### config.mk
export PLATFORM = ihp-sg13g2
export DESIGN_NAME = up_down_mod_counter
export DESIGN_NICKNAME = d
export VERILOG_FILES = /design/src/rtl/up_down_mod_counter_pkg.sv /design/src/rtl/up_down_mod_counter_next_calc.sv /design/src/rtl/up_down_mod_counter.sv
export SDC_FILE = /design/constraint.sdc
export NUM_CORES = 1
export LEC_CHECK = 0
export BUFFER_PORTS_ARGS = -buffer_cell sg13g2_buf_2
export CAP_MARGIN = 0
export CORE_AREA = 18 18 81 84
export CTS_CLUSTER_SIZE = 5
export DETAILED_ROUTE_END_ITERATION = 16
export DIE_AREA = 0 0 99 102
export PLACE_DENSITY = 0.5
export SLEW_MARGIN = 30
export SYNTH_ARGS = -nofsm -noshare
export SYNTH_HDL_FRONTEND = slang
export SYNTH_SLANG_ARGS = --single-unit
### constraint.sdc
create_clock -name clk -period 1.2 [get_ports clk]
set_input_delay 0.06 -clock clk [delete_from_list [all_inputs] [get_ports clk]]
set_output_delay 0.06 -clock clk [all_outputs]
set_load 0.005 [all_outputs]
### src/rtl/up_down_mod_counter_pkg.sv
// Purpose: shared types and modulo next-value arithmetic for up_down_mod_counter.
// Latency: n/a (types and a pure combinational function).
// Backpressure: none.
//
// mod_next works at a fixed internal width (UDC_MAX_W) so that any counter
// width up to UDC_MAX_W-1 bits can call it after zero-extending its operands.
package up_down_mod_counter_pkg;

    typedef enum logic {DIR_DOWN = 1'b0, DIR_UP = 1'b1} dir_t;

    localparam int UDC_MAX_W = 32;

    // Returns {wrap, next}. The modulus argument is one bit wider than the
    // count so that a full binary range (2**W) is representable.
    function automatic logic [UDC_MAX_W:0] mod_next(
        input logic [UDC_MAX_W-1:0] count,
        input logic [UDC_MAX_W-1:0] step,
        input dir_t                 dir,
        input logic [UDC_MAX_W:0]   modulus
    );
        logic [UDC_MAX_W:0]   sum;
        logic [UDC_MAX_W:0]   diff;
        logic [UDC_MAX_W-1:0] nxt;
        logic                 w;
        sum  = '0;
        diff = '0;
        nxt  = count;
        w    = 1'b0;
        if (dir == DIR_UP) begin
            sum = {1'b0, count} + {1'b0, step};
            if (sum >= modulus) begin
                diff = sum - modulus;
                nxt  = diff[UDC_MAX_W-1:0];
                w    = 1'b1;
            end else begin
                nxt = sum[UDC_MAX_W-1:0];
            end
        end else begin
            if (count < step) begin
                // Borrow: add the modulus back before subtracting.
                sum = {1'b0, count} + modulus - {1'b0, step};
                nxt = sum[UDC_MAX_W-1:0];
                w   = 1'b1;
            end else begin
                nxt = count - step;
            end
        end
        return {w, nxt};
    endfunction

endpackage

### src/rtl/up_down_mod_counter_next_calc.sv
// Purpose: combinational next count / wrap (and clamp when UDC_SATURATE_EN is defined).
// Latency: 0 cycles, purely combinational.
// Backpressure: none.
//
// Ports: count/step/up in, next/wrap/sat out; sat_mode in only with UDC_SATURATE_EN.
// sat is high when an update that would have wrapped was clamped instead.
module udc_next_calc
    import up_down_mod_counter_pkg::*;
#(
    parameter int WIDTH   = 4,
    parameter int MODULUS = 2**WIDTH
) (
    input  logic [WIDTH-1:0] count,
    input  logic [WIDTH-1:0] step,
    input  logic             up,
`ifdef UDC_SATURATE_EN
    input  logic             sat_mode,
`endif
    output logic [WIDTH-1:0] next,
    output logic             wrap,
    output logic             sat
);

    localparam logic [WIDTH-1:0] MAX_CNT = WIDTH'(MODULUS - 1);

    logic [UDC_MAX_W:0] res;
    logic [WIDTH-1:0]   raw_next;
    logic               raw_wrap;
    logic               unused_hi;

    assign res      = mod_next(UDC_MAX_W'(count), UDC_MAX_W'(step), dir_t'(up),
                               (UDC_MAX_W+1)'(MODULUS));
    assign raw_next = res[WIDTH-1:0];
    assign raw_wrap = res[UDC_MAX_W];
    // Upper result bits are always zero because next < MODULUS <= 2**WIDTH.
    assign unused_hi = ^res[UDC_MAX_W-1:WIDTH];

    always_comb begin
        next = raw_next;
        wrap = raw_wrap;
        sat  = 1'b0;
`ifdef UDC_SATURATE_EN
        if (sat_mode && raw_wrap) begin
            next = up ? MAX_CNT : '0;
            wrap = 1'b0;
            sat  = 1'b1;
        end
`endif
    end

endmodule

### src/rtl/up_down_mod_counter.sv
// Purpose: parametrised up/down modulo counter with load, step, wrap/tc/ovf flags.
// Latency: count, wrap, ovf update on the edge that samples the inputs; tc is combinational.
// Backpressure: none; every enabled cycle advances the count.
//
// Optional feature macro: UDC_SATURATE_EN (adds sat_mode input after up).
// Ports: clk, clear (sync active-high), en, up, [sat_mode], step, load, load_value,
//        ovf_ack in; count, wrap, tc, ovf out.
// Edge priority: clear > load > en > hold.
module up_down_mod_counter
    import up_down_mod_counter_pkg::*;
#(
    parameter int WIDTH   = 4,
    parameter int MODULUS = 2**WIDTH
) (
    input  logic             clk,
    input  logic             clear,
    input  logic             en,
    input  logic             up,
`ifdef UDC_SATURATE_EN
    input  logic             sat_mode,
`endif
    input  logic [WIDTH-1:0] step,
    input  logic             load,
    input  logic [WIDTH-1:0] load_value,
    input  logic             ovf_ack,
    output logic [WIDTH-1:0] count,
    output logic             wrap,
    output logic             tc,
    output logic             ovf
);

    localparam logic [WIDTH:0]   MOD_W   = (WIDTH+1)'(MODULUS);
    localparam logic [WIDTH-1:0] MAX_CNT = WIDTH'(MODULUS - 1);

    logic [WIDTH-1:0] calc_next;
    logic             calc_wrap;
    logic             calc_sat;
    logic [WIDTH-1:0] load_clamped;
    logic             ovf_set;

    udc_next_calc #(
        .WIDTH   (WIDTH),
        .MODULUS (MODULUS)
    ) u_next_calc (
        .count    (count),
        .step     (step),
        .up       (up),
`ifdef UDC_SATURATE_EN
        .sat_mode (sat_mode),
`endif
        .next     (calc_next),
        .wrap     (calc_wrap),
        .sat      (calc_sat)
    );

    // Out-of-range load values pin to the top of the range.
    assign load_clamped = ({1'b0, load_value} < MOD_W) ? load_value : MAX_CNT;

    // Only a real counting update can set ovf; a set beats a same-cycle ack.
    assign ovf_set = en && !load && (calc_wrap || calc_sat);

    always_ff @(posedge clk) begin
        if (clear) begin
            count <= '0;
            wrap  <= 1'b0;
            ovf   <= 1'b0;
        end else begin
            if (load) begin
                count <= load_clamped;
                wrap  <= 1'b0;
            end else if (en) begin
                count <= calc_next;
                wrap  <= calc_wrap;
            end else begin
                wrap  <= 1'b0;
            end

            if (ovf_set) begin
                ovf <= 1'b1;
            end else if (ovf_ack) begin
                ovf <= 1'b0;
            end
        end
    end

    assign tc = up ? (count == MAX_CNT) : (count == '0);

    // Step values at or beyond the modulus have no defined result.
    a_step_legal : assert property (@(posedge clk) disable iff (clear)
        (en && !load) |-> ({1'b0, step} < MOD_W));

endmodule

==> out/results.ini <==
[status]
run_status=complete, no violations

[cts]
htree_levels=1
cts_root_buf=buf_2
clock_sink_count=6
clk_latency_ps=150
clock_tree_from_tritoncts=done
clk_path_buf_depth=2
tritoncts.num_buffers=3
cts.reportedPaths.clkPinSlew_ps=50

[layout]
nets=147
multi_input_combinational_cell_area_um2=749
final_core_util=0.359
final_layout_size_suffix_gt1_frac=0.229
insertedDiodeCount=0
area_growth_pct=16.8
nFillCells=284
area.sequential_um2=296
final_cells=131

[die]
ios=21
die_width_um=99
core_um2=4010
num_tap_cells=0
die_h_um=102
initial_core_util=0.307
die_area_um2=10100
rows=17

[yosys]
synth-seq-area-share=0.239
prevailing_post_synth_register_cell=dfrbpq_1
syn_area_um2=1230
synth_largest_area_cell=dfrbpq_1
synth_most_common_cell=nor2_1
synthTopCellsByArea=dfrbpq_1 24%, nor2_1 6.5%, o21ai_1 5.9%
ys.warnings.count=1
syn_inst=97
synth_largest_type_area_fraction=0.239
syn_avg_cell_area_um2=12.7
synthDistinctLibCells=28
synth_top_cells_by_count=11 x nor2_1, 9 x inv_1, 8 x o21ai_1
ys_ff_latch=6

[power]
post_route_total_power_mw=0.565
power_density_nw_per_um2=393
static-leakage-power_nw=164
maximum_ir_drop_on_the_vdd_rail_v=0.00226

[grt]
grt_usage=0.0389
first_global_vias=757
global_route.overflow_total=0
grt_start_max_net_pins=9
number_of_antenna_violations_at_the_first_check_in_global_routing=0
global_route_wire_length_before_repair_um=4330

[critical_path]
crit_arrival_ps=1150
critical_path.slowest_cell=dfrbpq_2
timing.critical_path.max_delay_family=compound AO/OA/AOI/OAI gates
critical_path.reg2reg.startpoint=count[1]$_SDFFE_PP0P_
path_buf_inv=1
critical_path.cell_chain=buf_2 > nand2b_2 > a221oi_1 > or2_1 > a22oi_1 > a21o_1 > a21o_1
critPathLaunch=count[1]$_SDFFE_PP0P_
worst-path-stages=7
critPathLaunchType=flop
cp_max_fo=7
worstSetupPathType=flop to flop
worst-endpoint-required_ps=1230
setup.reg_to_reg.worst_slack_ps=80
reg2regPathDepth=7
timing.critical_path.to_type=flop
critical-path-max-stage-delay_ps=220
critical_path.most_common_cell=a21o_1
capture_instance_of_the_worst_register_to_register_path=ovf$_SDFFE_PP0P_

[drt]
antenna_left=0
post_drt_wl_per_cell_um=20.2
wl_metal3_um=1110
routed-wl-metal4_um=38
drc=0
drtPass1Iterations=4
vias=717
metal2Wirelength_um=1500
drtIter0Drc=30
via_per_inst=5.47
routed_wl_um=2650

[sta]
fin_crit_ps=1120
rsz0062_at_grt=yes
timing.slew.headroom=0.904
slew_viol_final=0
setup_viol=0
drv_fanout=0
timing.final.crit_share=0.931
clock_skew_ps=6.06
max_clock_freq_mhz=895
postLayoutSetupSlackWorst_ps=82.8
worst_slew_pin_slew_ps=241
timing.final.hold_violations=0

[placed_design]
dpl_worst_slack_ps=53.9
gp_congestion=0.470
io_buffer_count=20
post-place-cells=127
detailed_place_hpwl_um=2180

[worst_hold_path]
hold-path-cell-count=2
hp-class=input port to flop
holdPathEnd=count[0]$_SDFFE_PP0P_
worstHoldStart=clear

[job]
drv.max_cap_violation_count=0

## sequential cells by signal, indices dropped and copies added (netlist names)
signal / cells
wrap: 1
ovf: 1
count: 4
## through the flow
stage	cell area [µm²]	hold slack, ps	setup TNS, ps
final	1440	77.7	0
after global routing	1440	66.5	-88.0
after CTS	1420	77.3	0
after detailed placement	1400	242	0
after global placement	1400	236	0
after floorplan	1270	116	0
## how the worst max path moves through the flow
stage	to	slack [ps]
finish	ovf$_SDFFE_PP0P_	80
global placement	ovf$_SDFFE_PP0P_	70
global route	ovf$_SDFFE_PP0P_	-50
floorplan	ovf$_SDFFE_PP0P_	140
CTS	ovf$_SDFFE_PP0P_	30
detailed placement	count[2]$_SDFFE_PP0P_	50
## power breakdown
group	total [mW]	internal, mW	switching [mW]
registers	0.296	0.288	0.00821
logic	0.169	0.0811	0.0875
clock network	0.0998	0.0492	0.0504
total	0.565	0.419	0.146
## cell type report
class | instances | share of cell area
inverter | 9 | 0.0340
tie | 6 | 0.0303
timing repair buffer | 32 | 0.190
sequential | 6 | 0.206
multi-input combinational | 75 | 0.521
clock buffer | 3 | 0.0189
## kinds of logic (layout without fill, tap and decap cells)
logic type	count (synthesis)	in the layout	synth area share
buf+inv	15	44	0.152
other cells	1	6	0.00589
simple gates	43	43	0.300
mux	2	2	0.0295
compound gates	25	25	0.215
xor+xnor	5	5	0.0589
flops	6	6	0.239
## what timing repair did
item | 4_1_cts | 5_1_grt
hold buffers | 0 | 0
endpoints found under the setup margin | 0 | 4
resized for setup | 0 | 2
setup buffers | 0 | 1
## per-layer routing
layer,GRT usage,share of wire
Metal5,0,0
Metal4,0,0.014
Metal3,0.0602,0.42
Metal2,0.0992,0.57
## layout by cell type (no fill, tap or decap), types with 2 or more instances in the layout
| cell type | n |
|---|---|
| a21o_1 | 2 |
| a21oi_1 | 6 |
| a221oi_1 | 4 |
| a22oi_1 | 5 |
| and2_1 | 3 |
| buf_1 | 9 |
| buf_2 | 26 |
| dfrbpq_1 | 5 |
| inv_1 | 9 |
| mux2_1 | 2 |
| nand2_1 | 7 |
| nand2b_1 | 4 |
| nand3_1 | 4 |
| nor2_1 | 11 |
| nor2b_1 | 2 |
| nor3_1 | 5 |
| o21ai_1 | 8 |
| tiehi | 6 |
| xnor2_1 | 2 |
| xor2_1 | 3 |
No activity file was read; power rests on OpenSTA's default activity.
